$ cat config.mk
export PLATFORM = asap7
export DESIGN_NAME = button_conditioner
export DESIGN_NICKNAME = d
export VERILOG_FILES = /design/src/rtl/clock_pkg.sv /design/src/rtl/button_channel.sv /design/src/rtl/button_conditioner.sv
export SDC_FILE = /design/constraint.sdc
export NUM_CORES = 1
export LEC_CHECK = 0
export ABC_AREA = 0
export BUFFER_PORTS_ARGS = -buffer_cell BUFx2_ASAP7_75t_R
export CORE_UTILIZATION = 55
export CORNER = BC
export CTS_CLUSTER_SIZE = 20
export DETAILED_ROUTE_END_ITERATION = 10
export PLACE_DENSITY = 0.73
export SYNTH_ARGS = -nofsm -noshare
export SYNTH_HDL_FRONTEND = slang
export SYNTH_SLANG_ARGS = --single-unit
$ cat constraint.sdc
# times in ps, capacitances in fF
create_clock -name clk -period 340 [get_ports clk]
set_input_delay 68 -clock clk [delete_from_list [all_inputs] [get_ports clk]]
set_output_delay 68 -clock clk [all_outputs]
set_load 2 [all_outputs]
$ cat src/rtl/clock_pkg.sv
// Shared wall-clock helpers: ms-to-cycles and clog2 constant functions, plus the
// per-button repeat FSM state encoding.
package clock_pkg;

    typedef enum logic [1:0] {
        RELEASED    = 2'd0,
        HOLD_DELAY  = 2'd1,
        HOLD_REPEAT = 2'd2,
        HOLD_NOREP  = 2'd3
    } repeat_state_e;

    function automatic int ms_to_cycles(input int clk_rate_hz, input int ms);
        return clk_rate_hz / 1000 * ms;
    endfunction

    function automatic int clog2(input int value);
        int result;
        result = 0;
        while ((1 << result) < value) result++;
        return result;
    endfunction

    function automatic int max_int(input int a, input int b);
        return (a > b) ? a : b;
    endfunction

endpackage

$ cat src/rtl/button_channel.sv
// One push-button channel: two-flop synchronizer, debounce counter and the
// auto-repeat FSM producing registered press/release strobes.
module button_channel
    import clock_pkg::*;
#(
    parameter int D         = 20,
    parameter int R0        = 500,
    parameter int RP        = 100,
    parameter bit REPEAT_EN = 1'b0
) (
    input  logic clk,
    input  logic reset_n,
    input  logic button_n_i,
    output logic held_o,
    output logic press_o,
    output logic release_o
);

    localparam int DCNT_W = max_int(1, clog2(D + 1));
    localparam int RCNT_W = max_int(1, clog2(max_int(R0, RP) + 1));
    localparam logic [DCNT_W-1:0] D_LAST  = DCNT_W'(D - 1);
    localparam logic [RCNT_W-1:0] R0_LAST = RCNT_W'(R0 - 1);
    localparam logic [RCNT_W-1:0] RP_LAST = RCNT_W'(RP - 1);

    logic              sync1_q, sync2_q;
    logic              held_q, held_d;
    logic [DCNT_W-1:0] dcnt_q, dcnt_d;
    logic [RCNT_W-1:0] rcnt_q;
    logic              press_q, release_q;
    repeat_state_e     state_q;
    logic              pressed_s, rise, fall;

    // NOTE: sequential state uses non-blocking assignments so every flop samples
    // pre-edge values; the synchronizer resets to 1 because 1 means released.
    always_ff @(posedge clk or negedge reset_n) begin
        if (!reset_n) begin
            sync1_q <= 1'b1;
            sync2_q <= 1'b1;
            held_q  <= 1'b0;
            dcnt_q  <= '0;
        end else begin
            sync1_q <= button_n_i;
            sync2_q <= sync1_q;
            held_q  <= held_d;
            dcnt_q  <= dcnt_d;
        end
    end

    assign pressed_s = ~sync2_q;

    // NOTE: every output of this block gets a default first so no latch is inferred.
    always_comb begin
        dcnt_d = '0;
        held_d = held_q;
        if (pressed_s != held_q) begin
            if (dcnt_q == D_LAST) held_d = ~held_q;
            else                  dcnt_d = dcnt_q + 1'b1;
        end
    end

    assign rise = held_d & ~held_q;
    assign fall = ~held_d & held_q;

    always_ff @(posedge clk or negedge reset_n) begin
        if (!reset_n) begin
            state_q   <= RELEASED;
            rcnt_q    <= '0;
            press_q   <= 1'b0;
            release_q <= 1'b0;
        end else begin
            press_q   <= 1'b0;
            release_q <= 1'b0;
            case (state_q)
                RELEASED: begin
                    if (rise) begin
                        press_q <= 1'b1;
                        rcnt_q  <= '0;
                        if (REPEAT_EN) state_q <= HOLD_DELAY;
                        else           state_q <= HOLD_NOREP;
                    end
                end
                HOLD_DELAY: begin
                    if (fall) begin
                        release_q <= 1'b1;
                        rcnt_q    <= '0;
                        state_q   <= RELEASED;
                    end else if (rcnt_q == R0_LAST) begin
                        press_q <= 1'b1;
                        rcnt_q  <= '0;
                        state_q <= HOLD_REPEAT;
                    end else begin
                        rcnt_q <= rcnt_q + 1'b1;
                    end
                end
                HOLD_REPEAT: begin
                    if (fall) begin
                        release_q <= 1'b1;
                        rcnt_q    <= '0;
                        state_q   <= RELEASED;
                    end else if (rcnt_q == RP_LAST) begin
                        press_q <= 1'b1;
                        rcnt_q  <= '0;
                    end else begin
                        rcnt_q <= rcnt_q + 1'b1;
                    end
                end
                HOLD_NOREP: begin
                    if (fall) begin
                        release_q <= 1'b1;
                        rcnt_q    <= '0;
                        state_q   <= RELEASED;
                    end
                end
                default: state_q <= RELEASED;
            endcase
        end
    end

    assign held_o    = held_q;
    assign press_o   = press_q;
    assign release_o = release_q;

endmodule

$ cat src/rtl/button_conditioner.sv
// Conditions the raw active-low board buttons into debounced levels and
// press/release strobes, with optional per-channel auto-repeat.
module button_conditioner
    import clock_pkg::*;
#(
    parameter int                     CLK_RATE_HZ      = 100_000_000,
    parameter int                     NUM_BUTTONS      = 3,
    parameter int                     DEBOUNCE_MS      = 10,
    parameter int                     REPEAT_DELAY_MS  = 500,
    parameter int                     REPEAT_PERIOD_MS = 150,
    parameter logic [NUM_BUTTONS-1:0] REPEAT_ENABLE    = '0
) (
    input  logic                   clk,
    input  logic                   reset_n,
    input  logic [NUM_BUTTONS-1:0] buttons_n_i,
    output logic [NUM_BUTTONS-1:0] held_o,
    output logic [NUM_BUTTONS-1:0] press_o,
    output logic [NUM_BUTTONS-1:0] release_o
);

    // Repeat timings are floored at one cycle so a zero-ms setting cannot wrap the compare.
    localparam int D  = max_int(1, ms_to_cycles(CLK_RATE_HZ, DEBOUNCE_MS));
    localparam int R0 = max_int(1, ms_to_cycles(CLK_RATE_HZ, REPEAT_DELAY_MS));
    localparam int RP = max_int(1, ms_to_cycles(CLK_RATE_HZ, REPEAT_PERIOD_MS));

    for (genvar g = 0; g < NUM_BUTTONS; g++) begin : g_channel
        button_channel #(
            .D         (D),
            .R0        (R0),
            .RP        (RP),
            .REPEAT_EN (REPEAT_ENABLE[g])
        ) u_channel (
            .clk        (clk),
            .reset_n    (reset_n),
            .button_n_i (buttons_n_i[g]),
            .held_o     (held_o[g]),
            .press_o    (press_o[g]),
            .release_o  (release_o[g])
        );
    end

endmodule

$ cat asap7_excerpts/config.mk
# Excerpt of asap7/config.mk
# The design's config.mk overrides what is set with ?=.
export DONT_USE_CELLS          = *x1p*_ASAP7* *xp*_ASAP7*
export DONT_USE_CELLS          += SDF* ICG*
export MIN_ROUTING_LAYER       ?= M2
export MIN_CLK_ROUTING_LAYER   ?= M4
export MAX_ROUTING_LAYER       ?= M7
$ cat asap7_excerpts/tech.lef
# Excerpt of asap7/lef/asap7_tech_1x_201209.lef
LAYER M2
  TYPE ROUTING ;
  DIRECTION HORIZONTAL ;
  WIDTH 0.018 ;
  PITCH 0.045 0.036 ;
END M2
LAYER M3
  TYPE ROUTING ;
  DIRECTION VERTICAL ;
  PITCH 0.036 ;
  WIDTH 0.018 ;
END M3
LAYER M4
  TYPE ROUTING ;
  DIRECTION HORIZONTAL ;
  PITCH 0.048 ;
  WIDTH 0.024 ;
END M4
LAYER M5
  TYPE ROUTING ;
  DIRECTION VERTICAL ;
  PITCH 0.048 ;
  WIDTH 0.024 ;
END M5
LAYER M6
  TYPE ROUTING ;
  DIRECTION HORIZONTAL ;
  PITCH 0.064 ;
  WIDTH 0.032 ;
END M6
LAYER M7
  TYPE ROUTING ;
  DIRECTION VERTICAL ;
  PITCH 0.064 ;
  WIDTH 0.032 ;
  TYPE ROUTING ;
  DIRECTION VERTICAL ;
END M7
# Excerpt of asap7/lef/asap7sc7p5t_28_R_1x_220121a.lef
SITE asap7sc7p5t
  CLASS CORE ;
  SIZE 0.054 BY 0.270 ;
END asap7sc7p5t
$ cat asap7_excerpts/setRC.tcl
# Excerpt of asap7/setRC.tcl
# Resistance in kohm and capacitance in fF, per um of wire. Final timing uses extracted values instead.
set_layer_rc -layer M2 -resistance 4.62311E-02 -capacitance 1.84542E-01
set_layer_rc -layer M3 -resistance 3.63251E-02 -capacitance 1.53955E-01
set_layer_rc -layer M4 -resistance 2.03083E-02 -capacitance 1.89434E-01
set_layer_rc -layer M5 -resistance 1.93005E-02 -capacitance 1.71593E-01
set_layer_rc -layer M6 -resistance 1.18619E-02 -capacitance 1.76146E-01
set_layer_rc -layer M7 -resistance 1.25311E-02 -capacitance 1.47030E-01
set_wire_rc -signal -resistance 3.23151E-02 -capacitance 1.73323E-01
set_wire_rc -clock -resistance 5.13971E-02 -capacitance 1.44549E-01
$ cat asap7_excerpts/cells.lib
/* An excerpt, not the whole library; the values are those that the flow read. It holds, for a
   selection of cell families, the type with the most total area after synthesis of the first run.
   Some cells of the worst setup path after layout of the first run are included. Some of that
   path's arcs have their delay table, with only the index points near the path's slews and loads.
   Further tables are examples, with their first few index points only. All files have the units and
   conditions of the first. Other cells, attributes and tables are omitted. */
/* asap7/lib/NLDM/asap7sc7p5t_SIMPLE_RVT_FF_nldm_211120.lib.gz */
library (asap7sc7p5t_SIMPLE_RVT_FF_nldm_250407) {
  delay_model : table_lookup;
  capacitive_load_unit (1,ff);
  leakage_power_unit : "1pW";
  time_unit : "1ps";
  voltage_unit : "1V";
  input_threshold_pct_fall : 50;
  input_threshold_pct_rise : 50;
  nom_temperature : 0;
  nom_voltage : 0.77;
  output_threshold_pct_fall : 50;
  output_threshold_pct_rise : 50;
  slew_lower_threshold_pct_fall : 10;
  slew_lower_threshold_pct_rise : 10;
  slew_upper_threshold_pct_fall : 90;
  slew_upper_threshold_pct_rise : 90;
  operating_conditions (FF_0.77_0) {
    process : 1;
    temperature : 0;
    voltage : 0.77;
  }
  lu_table_template (delay_template_7x7) {
    variable_1 : input_net_transition;
    variable_2 : total_output_net_capacitance;
  }
  cell (AND2x2_ASAP7_75t_R) {
    area : 0.08748;
    pin (Y) {
      direction : output;
      function : "(A * B)";
      timing () {
        related_pin : "B";
        timing_sense : positive_unate;
        timing_type : combinational;
        cell_rise (delay_template_7x7) {
          index_1 ("5, 10");
          index_2 ("1.44, 2.88");
          values ( \
            "14.5526, 17.064", \
            "16.0074, 18.5079" \
          );
        }
      }
    }
    pin (A) {
      direction : input;
      capacitance : 0.565527;
    }
    pin (B) {
      direction : input;
      capacitance : 0.577011;
    }
  }
  cell (AND3x1_ASAP7_75t_R) {
    area : 0.08748;
    cell_leakage_power : 64.4823;
    leakage_power () {
      value : 64.4823;
    }
    pin (Y) {
      direction : output;
      function : "(A * B * C)";
    }
    pin (A) {
      direction : input;
      capacitance : 0.653322;
    }
    pin (B) {
      direction : input;
      capacitance : 0.612447;
    }
    pin (C) {
      direction : input;
      capacitance : 0.645417;
    }
  }
  cell (OR3x1_ASAP7_75t_R) {
    area : 0.08748;
    cell_leakage_power : 72.8067;
    leakage_power () {
      value : 72.8067;
    }
    pin (Y) {
      direction : output;
      function : "(A) + (B) + (C)";
    }
    pin (A) {
      direction : input;
      capacitance : 0.653695;
    }
    pin (B) {
      direction : input;
      capacitance : 0.613187;
    }
    pin (C) {
      direction : input;
      capacitance : 0.646268;
    }
  }
  cell (OR3x2_ASAP7_75t_R) {
    area : 0.10206;
    pin (Y) {
      direction : output;
      function : "(A) + (B) + (C)";
      timing () {
        related_pin : "C";
        timing_sense : positive_unate;
        timing_type : combinational;
        cell_fall (delay_template_7x7) {
          index_1 ("10, 20, 40, 80");
          index_2 ("2.88, 5.76, 11.52");
          values ( \
            "28.2422, 32.9567, 40.8896", \
            "29.9376, 34.6591, 42.5824", \
            "32.9546, 37.7433, 45.7129", \
            "37.6557, 42.5685, 50.7063" \
          );
        }
      }
    }
    pin (A) {
      direction : input;
      capacitance : 0.654571;
    }
    pin (B) {
      direction : input;
      capacitance : 0.613134;
    }
    pin (C) {
      direction : input;
      capacitance : 0.643408;
    }
  }
  cell (OR5x1_ASAP7_75t_R) {
    area : 0.11664;
    pin (Y) {
      direction : output;
      function : "(A) + (B) + (C) + (D) + (E)";
      timing () {
        related_pin : "D";
        timing_sense : positive_unate;
        timing_type : combinational;
        cell_fall (delay_template_7x7) {
          index_1 ("10, 20, 40");
          index_2 ("1.44, 2.88, 5.76, 11.52");
          values ( \
            "35.1254, 40.2692, 48.7728, 63.4906", \
            "36.7786, 41.9195, 50.4247, 65.15", \
            "39.5975, 44.7668, 53.2798, 68.0244" \
          );
        }
      }
      timing () {
        related_pin : "E";
        timing_sense : positive_unate;
        timing_type : combinational;
        cell_fall (delay_template_7x7) {
          index_1 ("20, 40");
          index_2 ("2.88, 5.76, 11.52");
          values ( \
            "42.1233, 50.6051, 65.3382", \
            "44.5211, 53.0345, 67.7755" \
          );
        }
      }
    }
    pin (A) {
      direction : input;
      capacitance : 0.56734;
    }
    pin (B) {
      direction : input;
      capacitance : 0.522478;
    }
    pin (C) {
      direction : input;
      capacitance : 0.520474;
    }
    pin (D) {
      direction : input;
      capacitance : 0.52088;
    }
    pin (E) {
      direction : input;
      capacitance : 0.561649;
    }
  }
  cell (OR5x2_ASAP7_75t_R) {
    area : 0.13122;
    pin (Y) {
      direction : output;
      function : "(A) + (B) + (C) + (D) + (E)";
      timing () {
        related_pin : "D";
        timing_sense : positive_unate;
        timing_type : combinational;
        cell_fall (delay_template_7x7) {
          index_1 ("20, 40");
          index_2 ("2.88, 5.76");
          values ( \
            "44.4456, 50.171", \
            "47.3673, 53.0912" \
          );
        }
      }
    }
    pin (A) {
      direction : input;
      capacitance : 0.567263;
    }
    pin (B) {
      direction : input;
      capacitance : 0.522543;
    }
    pin (C) {
      direction : input;
      capacitance : 0.520554;
    }
    pin (D) {
      direction : input;
      capacitance : 0.52043;
    }
    pin (E) {
      direction : input;
      capacitance : 0.562403;
    }
  }
  cell (XOR2x2_ASAP7_75t_R) {
    area : 0.16038;
    pin (Y) {
      direction : output;
      function : "(A * !B) + (!A * B)";
      timing () {
        related_pin : "B";
        timing_sense : non_unate;
        timing_type : combinational;
        cell_rise (delay_template_7x7) {
          index_1 ("5, 10, 20");
          index_2 ("1.44, 2.88");
          values ( \
            "23.7563, 26.3745", \
            "25.3921, 28.0178", \
            "28.3523, 30.9757" \
          );
        }
      }
    }
    pin (A) {
      direction : input;
      capacitance : 0.995826;
    }
    pin (B) {
      direction : input;
      capacitance : 1.08174;
    }
  }
}
/* asap7/lib/NLDM/asap7sc7p5t_SEQ_RVT_FF_nldm_220123.lib */
library (asap7sc7p5t_SEQ_RVT_FF_nldm_220123) {
  lu_table_template (delay_template_7x7) {
    variable_1 : input_net_transition;
    variable_2 : total_output_net_capacitance;
  }
  power_lut_template (passive_power_template_7x1) {
    variable_1 : input_transition_time;
  }
  cell (DFFASRHQNx1_ASAP7_75t_R) {
    area : 0.37908;
    leakage_power () {
      value : 190.671;
    }
    pin (QN) {
      direction : output;
      function : "IQN";
      timing () {
        related_pin : "CLK";
        timing_sense : non_unate;
        timing_type : rising_edge;
        cell_fall (delay_template_7x7) {
          index_1 ("10, 20");
          index_2 ("2.88, 5.76");
          values ( \
            "48.2945, 57.9249", \
            "51.0991, 60.73" \
          );
        }
      }
    }
    pin (CLK) {
      direction : input;
      capacitance : 0.503152;
      internal_power () {
        when : "(!D * !RESETN * !SETN * !QN)";
        rise_power (passive_power_template_7x1) {
          index_1 ("5, 10, 20");
          values ( \
            "0.3345, 0.32966, 0.324972" \
          );
        }
      }
    }
    pin (D) {
      direction : input;
      capacitance : 0.623429;
    }
    pin (RESETN) {
      direction : input;
      capacitance : 0.802909;
    }
    pin (SETN) {
      direction : input;
      capacitance : 1.16446;
    }
    ff (IQN,IQNN) {
      clear : "!SETN";
      clocked_on : "CLK";
      next_state : "!D";
      preset : "!RESETN";
    }
  }
}
Yosys cells after proc, flatten, opt, wreduce, memory -nomap -nowiden
Index checks and enable logic that the tools add are counted.
W data, S select, Z words.

operators by class
  add/sub/neg operators = 6
  equality and inequality tests = 33
  mux-type cells = 72
  bitwise operators = 15
  reduce and logical (&&, ||, !) cells = 15

operator list
  kind                     number
  $mux W26                 18
  $pmux W26 S4             3
  $mux W20                 6
  $add A26 B1 Y26 const B  3
  $eq A26 B24 Y1 const B   3
  $eq A26 B26 Y1 const B   3
  $add A20 B1 Y20 const B  3
  $eq A20 B20 Y1 const B   3
  $mux W1                  27
  $mux W2                  12
  $ne A2 B1 Y1 const B     9
  $pmux W2 S3              3
  $eq A2 B2 Y1 const B     6
  $ne A3 B1 Y1 const B     3
  $not A1 Y1               9
  $pmux W1 S3              3
  $reduce_and A3 Y1        3
  $reduce_or A3 Y1         3
  $and A1 B1 Y1            6
  $eq A2 B1 Y1 const B     3
  $logic_not A2 Y1         3
  $reduce_and A2 Y1        3
  $reduce_or A2 Y1         3
  $ne A1 B1 Y1             3

word-level totals
  bits in registers = 159
  bits of input ports = 5

Longest topological paths before layout
Gate-level depths: netlist of the first run.

  word-level depth = 7
  mapped depth = 10
  depth with buffers taken out = 7

Cells and area by module
Synthesis of the first run repeated with hierarchy kept, for this count alone.

second synthesis, totals
  cell total of the unflattened synthesis = 941
  area total of the unflattened synthesis = 137.212 µm²

by module, submodules not included
  module                                       instances  cells each  area each (µm²)  sequential area each (µm²)
  button_channel (g_channel[0].u_channel ...)  2          339         48.449           20.091
  button_channel (g_channel[2].u_channel)      1          263         40.314           20.091

Worst setup path before layout of the first run
Ideal clock, no wire load.

  path kind = flip-flop to flip-flop
  from = register g_channel[1].u_channel.dcnt_q[0]
  to = register g_channel[1].u_channel.dcnt_q[18]
  setup time = 14.6 ps
  data arrival time = 288.3 ps
  setup slack = 37.0 ps
  stages on the path, launching flop included = 8
  buffers on the path = 0
  path through = DFFASRHQNx1 > OR5x2 > OR5x1 > OR3x2 > OR5x1 > OR3x2 > XOR2x2 > AND2x2

between the ends
  cells in the longest elaborated chain, start to end = 3
  elaborated cells between the ends (all ways) = 4
  classes of those cells = add/sub: 1; eq/ne: 1; mux: 2

ends and longest elaborated chain
  element                                                   line                                        source
  start: declaration                                        button_channel.sv:27                        logic [DCNT_W-1:0] dcnt_q, dcnt_d;
  start signal: assignment                                  button_channel.sv:45                        dcnt_q <= dcnt_d;
  $add A20 B1 Y20 / $eq A20 B20 Y1 (equally long branches)  button_channel.sv:57, button_channel.sv:56
  $mux W20 (*)                                              button_channel.sv:56                        if (dcnt_q == D_LAST) held_d = ~held_q;
  $mux W20 (*)                                              button_channel.sv:55                        if (pressed_s != held_q) begin
  named net g_channel[1].u_channel.dcnt_d[18]               button_channel.sv:27

The timed path passes the listed nets; every way through them passes the cells marked *.
A chain may end at the register's enable or synchronous reset.

Final worst setup path of the first run
  from = register g_channel[1].u_channel.dcnt_q[1]
  to = register g_channel[1].u_channel.dcnt_q[18]

The elaborated chain is that of the path after synthesis.

Cells and area after synthesis of the first run, for the excerpt's cell types
cells by type
  library cell                   number  area (µm²)
  DFFASRHQNx1                    159     60.274
  AND3x1                         93      8.136
  OR3x1                          72      6.299
  AND2x2                         60      5.249
  XOR2x2                         28      4.491
  OR5x1                          29      3.383
  OR3x2                          2       0.204
  OR5x2                          1       0.131
  types not in the excerpt (29)  461     42.690
  total                          905     130.856

Slew, load and delay along the final worst setup path of the first run
Extracted parasitics: loads include the wires, and delays are computed at the effective capacitance, not at the whole load.

launch
  path kind = flip-flop to flip-flop
  launch clock arrival = 63.7 ps

arc by arc
  library cell  arc        edge in and out  input wire delay (ps)  slew at the input (ps)  load (fF)  arc delay (ps)  output arrival (ps)
  DFFASRHQNx1   CLK to QN  rise to fall     0.0                    13.3                    3.67       51.7            115.4
  OR5x2         D to Y     fall to fall     0.2                    31.8                    5.08       50.1            165.8
  OR5x1         D to Y     fall to fall     0.9                    25.3                    3.28       43.7            210.3
  OR3x2         C to Y     fall to fall     0.3                    25.7                    5.51       34.9            245.5
  OR5x1         E to Y     fall to fall     0.5                    21.3                    3.65       44.4            290.4
  OR3x2         C to Y     fall to fall     0.4                    27.7                    3.87       32.6            323.4
  XOR2x2        B to Y     fall to rise     0.3                    17.2                    0.61       26.0            349.7
  AND2x2        B to Y     rise to rise     0.0                    6.9                     0.70       13.8            363.5

end of the path
  data arrival time = 363.6 ps
  required time = 389.4 ps
  setup slack = 25.9 ps

==> impl_metrics.toml, run 1 <==
[global_routing]
grt_util_m2 = 0.209
overflow = 0
m3_usage = 0.179
grt_use_total = 0.0874
grt_pass1_wl_mm = 3.57
grt_max_degree = 55
grtUsagem4 = 0.0224
grt.busiest_layer = "M2"
first_global_vias = 7910

[power]
powerDensity_nw_per_um2 = 7530
leakage_nw = 69.8
p_total_w = 0.00110
irDropWorstVdd_mv = 3.91

[detailed_routing]
via_per_inst = 7.22
final_antenna_net_count = 0
wl_per_cell_um = 1.76
num_vias = 8622
routed_wl_mm = 2.11
drtPass1Iterations = 4
drtIter0Drc = 217
drc = 0

[floorplanning]
die_h_um = 17.4
io_pins = 14
core_um2 = 233
fp-row-count = 56
die_x_um = 17.4
start_util = 0.562
die_area_um2 = 304

[timing]
clock.fmax_mhz = 3180
fin_tns_setup_ps = 0
fin_crit_sh = 0.924
hold_viol_final = 0
period_minus_slack_ps = 314
setup_viol = 0
grt_setup_unrepaired = "false"
slew_headroom = 0.654
worst_pin_slew_ps = 111
fin_ws_ps = 25.9
skew_ps = 6.28
slew_violations = 0

[placed_design]
place_area_um2 = 140
dp_hpwl_mm = 1.46
post-place-ws_ps = 31.3
port_buffers = 13
routabilityCongestion = 0.569

[setup_path]
critPathMaxStageDelay_ps = 52
worstPathArrival_ps = 364
path_max_fanout = 6
critPathKind = "reg2reg"
reg2regPathDepth = 7
critPathRequiredTime_ps = 389
cp-start-kind = "flop"
critPathCaptureType = "flop"
path_cells = "OR5x2 -> OR5x1 -> OR3x2 -> OR5x1 -> OR3x2 -> XOR2x2 -> AND2x2"
crit_path_top_delay_cell = "DFFASRHQNx1"

[logic_synthesis]
ys_seq_area_frac = 0.461
synth_ff_type = "DFFASRHQNx1"
syn-mean-instance-area_um2 = 0.145
synth_cell_types = 37
synthCells = 905
post_synth_instance_area_um2 = 131
async_flop_share = 1.00
yosysWarningCount = 1
ys_ff_latch = 159

[hold_path]
holdPathStages = 2
hold_path_class = "in2reg"

[run_status]
status = "completed"

[cts]
cts_buffers = 17
cts_htree_levels = 4
post-cts-setup-buffer-count = 0
clock_path_buffers = 2
cts_resized = 0
cts_tree = "built"
cts.sinks = 159
clkSlewWorstSetupHoldPaths_ps = 15
cts_root_buf = "BUFx4"
clk_latency_ps = 65

[finish]
fin_nets = 1074
area_growth_pct = 11.8
final_cell_area_um2 = 146
layout-drive-gt1-share = 0.226
antenna_cells = 0
layout_common_cells = "159 x DFFASRHQNx1, 159 x TIEHIx1, 93 x AND3x1, 79 x INVx1, 72 x OR3x1"

[flow_run]
maxCapViolCount = 0
==> power by group <==
| part | total [W] | leakage, nW | switching [W] | internal [W] |
|---|---|---|---|---|
| logic | 0.0000514 | 49.3 | 0.0000389 | 0.0000125 |
| clock network | 0.000648 | 4.57 | 0.000318 | 0.000330 |
| registers | 0.000402 | 16.0 | 0.00000618 | 0.000396 |
| total | 0.00110 | 69.8 | 0.000363 | 0.000738 |
==> synth_stat cells, types with 12 or more instances <==
cell type    number  share of area
AND2x2           60          0.040
AND3x1           93          0.062
AND4x1           24          0.019
AO21x1           30          0.020
BUFx2            38          0.021
DFFASRHQNx1     159           0.46
INVx1            79          0.026
NAND2x1          58          0.039
NOR2x1           29          0.019
OA21x2           12         0.0094
OAI21x1          31          0.028
OR2x2            37          0.025
OR3x1            72          0.048
OR4x1            38          0.030
OR5x1            29          0.026
XNOR2x2          23          0.028
XOR2x2           28          0.034
==> through the flow <==
step | std cells | hold slack, ps | util
floorplan | 1063 | 30.8 | -
global placement | 1159 | 31.3 | 0.602
finish | 1194 | 12.3 | 0.629
detailed placement | 1159 | 32.2 | 0.602
CTS | 1192 | 1.35 | 0.628
global route | 1194 | 9.17 | 0.629
==> routing by layer <==
layer  wire length [um]  part of all wire  vias to the layer above
M1                    -                 -                     3328
M3                 1090              0.52                      393
M7                    0                 0                        -
M2                  831              0.39                     4869
M4                  157             0.075                       32
M5                   29             0.014                        0
M6                    0                 0                        0
==> layout make-up <==
class	instances	area, um2
clock inverters	14	2.49
multi-input cells	624	63.9
flip-flops and latches	159	60.3
tie cells	159	6.95
repair buffers	29	2.38
fillers	1267	86.4
well taps	112	3.27
inverters	79	3.46
clock buffers	18	3.60
==> critical path, delay by kind of cell (launching register included) <==
kind	cells	cell delay (ps)
XOR/XNOR	1	26
flip-flops	1	52
AND/OR/NAND/NOR	6	219
==> flip-flops by register name, summed over array words and instances, names as in the netlist <==
| register | flops |
|---|---|
| g_channel.u_channel.release_o | 3 |
| g_channel.u_channel.rcnt_q | 78 |
| g_channel.u_channel.sync2_q | 3 |
| g_channel.u_channel.press_o | 3 |
| g_channel.u_channel.held_o | 3 |
| g_channel.u_channel.dcnt_q | 60 |
| g_channel.u_channel.sync1_q | 3 |
| g_channel.u_channel.state_q | 6 |
==> cells by family (layout without fill, tap and decap cells) <==
family | Yosys count | count (layout) | synth area share
other | 1 | 159 | 0.000334
buffers and inverters | 121 | 140 | 0.0507
xor gates and xnor gates | 51 | 51 | 0.0625
and+or+nand+nor | 467 | 467 | 0.335
AOI/OAI and AO/OA | 106 | 106 | 0.0909
DFF | 159 | 159 | 0.461
==> what timing repair did <==
action	in CTS	in global routing
endpoints found under the hold margin	1	2
hold buffers	1	2
setup endpoints to repair	0	0
==> final timing paths <==
| kind | startpoint | end | slack (ps) |
|---|---|---|---|
| max reg2reg | g_channel[1].u_channel.dcnt_q[1]$_DFF_PN0_ | g_channel[1].u_channel.dcnt_q[18]$_DFF_PN0_ | 26 |
| min reg2reg | g_channel[2].u_channel.sync1_q$_DFF_PN1_ | g_channel[2].u_channel.sync2_q$_DFF_PN1_ | 32 |
| max | g_channel[1].u_channel.dcnt_q[1]$_DFF_PN0_ | g_channel[1].u_channel.dcnt_q[18]$_DFF_PN0_ | 26 |
| min | buttons_n_i[1] | g_channel[1].u_channel.sync1_q$_DFF_PN1_ | 12 |
| min in group asynchronous | reset_n | g_channel[2].u_channel.dcnt_q[13]$_DFF_PN0_ | 15 |
| max in group asynchronous | reset_n | g_channel[0].u_channel.rcnt_q[13]$_DFFE_PN0P_ | 236 |
(Power assumes the default switching activity.)
==> inputs of run 2 (changes only) <==
--- a/config.mk
+++ b/config.mk
@@ -7,11 +7,14 @@
 export LEC_CHECK = 0
 export ABC_AREA = 0
 export BUFFER_PORTS_ARGS = -buffer_cell BUFx2_ASAP7_75t_R
-export CORE_UTILIZATION = 55
+export CELL_PAD_IN_SITES_DETAIL_PLACEMENT = 1
+export CELL_PAD_IN_SITES_GLOBAL_PLACEMENT = 1
+export CORE_ASPECT_RATIO = 0.8
+export CORE_UTILIZATION = 52
 export CORNER = BC
 export CTS_CLUSTER_SIZE = 20
 export DETAILED_ROUTE_END_ITERATION = 10
-export PLACE_DENSITY = 0.73
+export PLACE_DENSITY_LB_ADDON = 0.1
 export SYNTH_ARGS = -nofsm -noshare
 export SYNTH_HDL_FRONTEND = slang
 export SYNTH_SLANG_ARGS = --single-unit
==> impl_metrics.toml, run 2 (synthesized netlist as in run 1, its figures left out) <==
[run_status]
status = "completed"

[detailed_routing]
num_vias = 8800
final_antenna_net_count = 0
drc = 0
routed_wl_mm = 2.36
via_per_inst = 7.41
wl_per_cell_um = 1.98
drtIter0Drc = 233
drtPass1Iterations = 4

[power]
p_total_w = 0.00116
powerDensity_nw_per_um2 = 7940
leakage_nw = 70.5
irDropWorstVdd_mv = 3.05

[global_routing]
grt_pass1_wl_mm = 3.88
overflow = 0
m3_usage = 0.178
first_global_vias = 8047
grtUsagem4 = 0.0198
grt_util_m2 = 0.237
grt_use_total = 0.0919
grt_max_degree = 51
grt.busiest_layer = "M2"

[finish]
final_util = 0.588
final_cell_area_um2 = 146
antenna_cells = 0
largest_register_ff_count = 78
largest-register = "g_channel.u_channel.rcnt_q"
layout-drive-gt1-share = 0.226
instances_no_fill = 1187
top_regs = "g_channel.u_channel.rcnt_q x78, g_channel.u_channel.dcnt_q x60, g_channel.u_channel.state_q x6"
final.fill_count = 1718
fin_nets = 1075
area_growth_pct = 11.4
layout_common_cells = "159 x DFFASRHQNx1, 159 x TIEHIx1, 93 x AND3x1, 79 x INVx1, 72 x OR3x1"

[cts]
post-cts-setup-buffer-count = 0
cts_resized = 0
cts.sinks = 159
ctsHoldBuffers = 0
clkSlewWorstSetupHoldPaths_ps = 12
cts_tree = "built"
clock_path_buffers = 2
cts_htree_levels = 4
cts_root_buf = "BUFx4"
clk_latency_ps = 63
cts_buffers = 17

[setup_path]
critPathKind = "reg2reg"
cp-start-kind = "flop"
worstPathArrival_ps = 361
critPathMaxStageDelay_ps = 51
critPathCaptureType = "flop"
rr_endpoint = "g_channel[1].u_channel.dcnt_q[18]$_DFF_PN0_"
critPathRequiredTime_ps = 387
reg2regPathDepth = 7
rr_startpoint = "g_channel[1].u_channel.dcnt_q[1]$_DFF_PN0_"
path_cells = "OR5x2 -> OR5x1 -> OR3x2 -> OR5x1 -> OR3x2 -> XOR2x2 -> AND2x2"
crit_path_top_delay_cell = "DFFASRHQNx1"
path_max_fanout = 6
rrSetupSlack_ps = 26

[flow_run]
maxCapViolCount = 0

[floorplanning]
io_pins = 14
start_util = 0.528
die_x_um = 19.7
die_h_um = 16.2
die_area_um2 = 319
fp-row-count = 52
core_um2 = 248

[timing]
slew_violations = 0
hold_viol_final = 0
worst_pin_slew_ps = 146
clock.fmax_mhz = 3180
period_minus_slack_ps = 314
fin_crit_sh = 0.924
slew_headroom = 0.543
grt_setup_unrepaired = "false"
setup_viol = 0
fin_tns_setup_ps = 0
skew_ps = 4.60

[placed_design]
dp_hpwl_mm = 1.69
placed_cells = 1153
port_buffers = 13
place_area_um2 = 140
routabilityCongestion = 0.564

[hold_path]
holdPathEnd = "g_channel[2].u_channel.sync1_q$_DFF_PN1_"
hold_path_class = "in2reg"
hold_start = "buttons_n_i[2]"
holdPathStages = 1
run 2: worst max path at each step:
| stage | from | end | slack [ps] | cells past startpoint |
|---|---|---|---|---|
| 5_1_grt | g_channel[1].u_channel.dcnt_q[1]$_DFF_PN0_ | g_channel[1].u_channel.dcnt_q[18]$_DFF_PN0_ | 19 | 7 |
| 3_5_place_dp | g_channel[1].u_channel.dcnt_q[1]$_DFF_PN0_ | g_channel[1].u_channel.dcnt_q[18]$_DFF_PN0_ | 30 | 7 |
| 3_3_place_gp | g_channel[1].u_channel.dcnt_q[1]$_DFF_PN0_ | g_channel[1].u_channel.dcnt_q[18]$_DFF_PN0_ | 33 | 7 |
| 2_1_floorplan | g_channel[1].u_channel.dcnt_q[0]$_DFF_PN0_ | g_channel[1].u_channel.dcnt_q[18]$_DFF_PN0_ | 37 | 7 |
| 6_report | g_channel[1].u_channel.dcnt_q[1]$_DFF_PN0_ | g_channel[1].u_channel.dcnt_q[18]$_DFF_PN0_ | 26 | 7 |
| 4_1_cts | g_channel[1].u_channel.dcnt_q[1]$_DFF_PN0_ | g_channel[1].u_channel.dcnt_q[18]$_DFF_PN0_ | 27 | 7 |
run 2: critical path: cells and delay by family (launching register included):
family                    cells  cell delay [ps]
and+or+nand+nor               6              220
DFF                           1               51
xor gates and xnor gates      1               26
run 2: routing by layer:
metal | share of wire | wire length [um] | vias to the layer above
M3 | 0.49 | 1160 | 342
M4 | 0.063 | 149 | 25
M1 | - | - | 3330
M7 | 0 | 0 | -
M6 | 0 | 0 | 0
M2 | 0.43 | 1020 | 5103
M5 | 0.015 | 35 | 0
run 2: metrics by stage:
stage	hold WS (ps)	worst slack, ps
after floorplan	30.8	37.0
after global placement	31.0	33.3
after detailed placement	32.1	30.0
after CTS	0.183	26.9
after global routing	0.919	19.0
final	4.52	26.0
run 2: area by class of cell:
type                            instances  area [um2]  area share
Timing Repair Buffer                   30        2.48      0.0170
Inverter                               79        3.46      0.0237
Clock buffer                           26        5.13      0.0352
Tap cell                              104        3.03      0.0208
Tie cell                              159        6.95      0.0477
Sequential cell                       159        60.3       0.414
Multi-Input combinational cell        624        63.9       0.439
Clock inverter                          6       0.481     0.00330
run 2: report_power, final:
group          switching, W  internal (W)   total, W
combinational     0.0000396     0.0000130  0.0000527
clock              0.000274      0.000428   0.000702
sequential       0.00000613      0.000397   0.000403
total              0.000320      0.000838    0.00116
==> inputs of run 3 (changes only) <==
--- a/config.mk
+++ b/config.mk
@@ -10,7 +10,7 @@
 export CELL_PAD_IN_SITES_DETAIL_PLACEMENT = 1
 export CELL_PAD_IN_SITES_GLOBAL_PLACEMENT = 1
 export CORE_ASPECT_RATIO = 0.8
-export CORE_UTILIZATION = 52
+export CORE_UTILIZATION = 55
 export CORNER = BC
 export CTS_CLUSTER_SIZE = 20
 export DETAILED_ROUTE_END_ITERATION = 10
==> constraint.sdc (replaced) <==
# times in ps, capacitances in fF
create_clock -name clk -period 390 [get_ports clk]
set_input_delay 78 -clock clk [delete_from_list [all_inputs] [get_ports clk]]
set_output_delay 78 -clock clk [all_outputs]
set_load 2 [all_outputs]
==> impl_metrics.toml, run 3 (synthesized netlist as in run 1, its figures left out) <==
[run_status]
status = "completed"

[finish]
area_growth_pct = 10.2
regArea_um2 = 60.3
multi_input_area_um2 = 63.9
antenna_cells = 0
final_util = 0.622
layout-drive-gt1-share = 0.218
layout_common_cells = "159 x DFFASRHQNx1, 159 x TIEHIx1, 93 x AND3x1, 79 x INVx1, 72 x OR3x1"
top_regs = "g_channel.u_channel.rcnt_q x78, g_channel.u_channel.dcnt_q x60, g_channel.u_channel.state_q x6"
fin_nets = 1065
largest_register_ff_count = 78
largest-register = "g_channel.u_channel.rcnt_q"
final.fill_count = 1651

[setup_path]
worstPathArrival_ps = 375
rr_endpoint = "g_channel[2].u_channel.rcnt_q[15]$_DFFE_PN0P_"
critPathRequiredTime_ps = 447
startpoint = "g_channel[2].u_channel.dcnt_q[0]$_DFF_PN0_"
cp-start-kind = "flop"
critPathCapture = "g_channel[2].u_channel.rcnt_q[15]$_DFFE_PN0P_"
path_max_fanout = 20
rrSetupSlack_ps = 72
rr_startpoint = "g_channel[2].u_channel.dcnt_q[0]$_DFF_PN0_"
reg2regPathDepth = 8
critPathCaptureType = "flop"
critPathKind = "reg2reg"

[timing]
fin_tns_setup_ps = 0
setup_viol = 0
slew_violations = 0
hold_viol_final = 0
period_minus_slack_ps = 318
clock.fmax_mhz = 3150
slew_headroom = 0.551
worst_pin_slew_ps = 144
timing.hold.ws_ps = 13.8
fin_crit_sh = 0.815
fin_ws_ps = 72.2
grt_setup_unrepaired = "false"
skew_ps = 4.80

[cts]
cts_htree_levels = 4
cts_tree = "built"
post-cts-setup-buffer-count = 0
cts_resized = 0
cts.sinks = 159
clk_latency_ps = 63
cts_buffers = 17
clkSlewWorstSetupHoldPaths_ps = 14
ctsHoldBuffers = 0
cts_root_buf = "BUFx4"
clock_path_buffers = 2

[detailed_routing]
m2_length_um = 995
final_antenna_net_count = 0
num_vias = 8823
wl_per_cell_um = 1.99
drtIter0Drc = 209
via_per_inst = 7.53
route.m4.wl_um = 154
drc = 0
maxUsedRoutingLayer = "M5"
drtPass1Iterations = 4
routed_wl_mm = 2.33
route.m3.wl_mm = 1.15

[global_routing]
grt_max_degree = 58
grt_use_total = 0.0969
grt_pass1_wl_mm = 3.86
first_global_vias = 8015
overflow = 0

[floorplanning]
io_pins = 14
die_h_um = 15.8
die_area_um2 = 304
core_um2 = 232
fp-row-count = 50
die_x_um = 19.2
start_util = 0.564

[power]
irDropWorstVdd_mv = 3.13
p_total_w = 0.000965
leakage_nw = 69.1
powerDensity_nw_per_um2 = 6690

[placed_design]
routabilityCongestion = 0.562
dp_hpwl_mm = 1.68
port_buffers = 13
post-place-ws_ps = 77.0

[hold_path]
hold_path_class = "in2reg"

[flow_run]
maxCapViolCount = 0
## run 3: cell count changes in the layout (fill, tap and decap cells not counted)
cell,before,now
INVx4,1,2
BUFx3,15,7
BUFx2,15,17
BUFx12,5,4
BUFx8,3,1
INVx3,4,1
INVx5,1,0
## run 3: worst min path at each step
stage | from | to | slack, ps | cells after the start
after floorplan | g_channel[0].u_channel.sync1_q$_DFF_PN1_ | g_channel[0].u_channel.sync2_q$_DFF_PN1_ | 31 | 1
after global placement | g_channel[0].u_channel.sync1_q$_DFF_PN1_ | g_channel[0].u_channel.sync2_q$_DFF_PN1_ | 31 | 1
after detailed placement | g_channel[0].u_channel.sync1_q$_DFF_PN1_ | g_channel[0].u_channel.sync2_q$_DFF_PN1_ | 32 | 1
after CTS | buttons_n_i[0] | g_channel[0].u_channel.sync1_q$_DFF_PN1_ | 11 | 1
after global routing | buttons_n_i[0] | g_channel[0].u_channel.sync1_q$_DFF_PN1_ | 10 | 1
final | buttons_n_i[0] | g_channel[0].u_channel.sync1_q$_DFF_PN1_ | 14 | 1
## run 3: critical path, stage by stage (launching register included)
cell and delay [ps]:
DFFASRHQNx1 55, OR5x1 47, OR3x1 35, OR5x1 40, NAND3x1 23, NAND2x1 9, BUFx3 25, OR2x2 37
OA211x2 36
## run 3: report_power, final
group          switching, W  leakage, nW  internal, W
registers        0.00000574         16.0     0.000346
logic             0.0000338         48.5   0.00000984
clock network      0.000227         4.67     0.000342
total              0.000266         69.1     0.000698
## run 3: cell type report
type,count,area share
Multi-Input combinational cell,624,0.443
Clock inverter,3,0.00172
Timing Repair Buffer,20,0.0113
Clock buffer,27,0.0336
Inverter,79,0.0240
Sequential cell,159,0.418
Tie cell,159,0.0482
Tap cell,100,0.0202
## run 3: stage by stage
| step | area [um2] | std cells |
|---|---|---|
| after detailed placement | 139 | 1141 |
| final | 144 | 1171 |
| after CTS | 144 | 1171 |
| after floorplan | 138 | 1063 |
| after global routing | 144 | 1171 |
| after global placement | 139 | 1141 |
## run 3: layer usage
| layer | GRT usage | vias to the layer above |
|---|---|---|
| M5 | 0.0192 | 0 |
| M1 | - | 3308 |
| M7 | 0 | - |
| M3 | 0.189 | 389 |
| M6 | 0 | 0 |
| M4 | 0.0227 | 31 |
| M2 | 0.246 | 5095 |
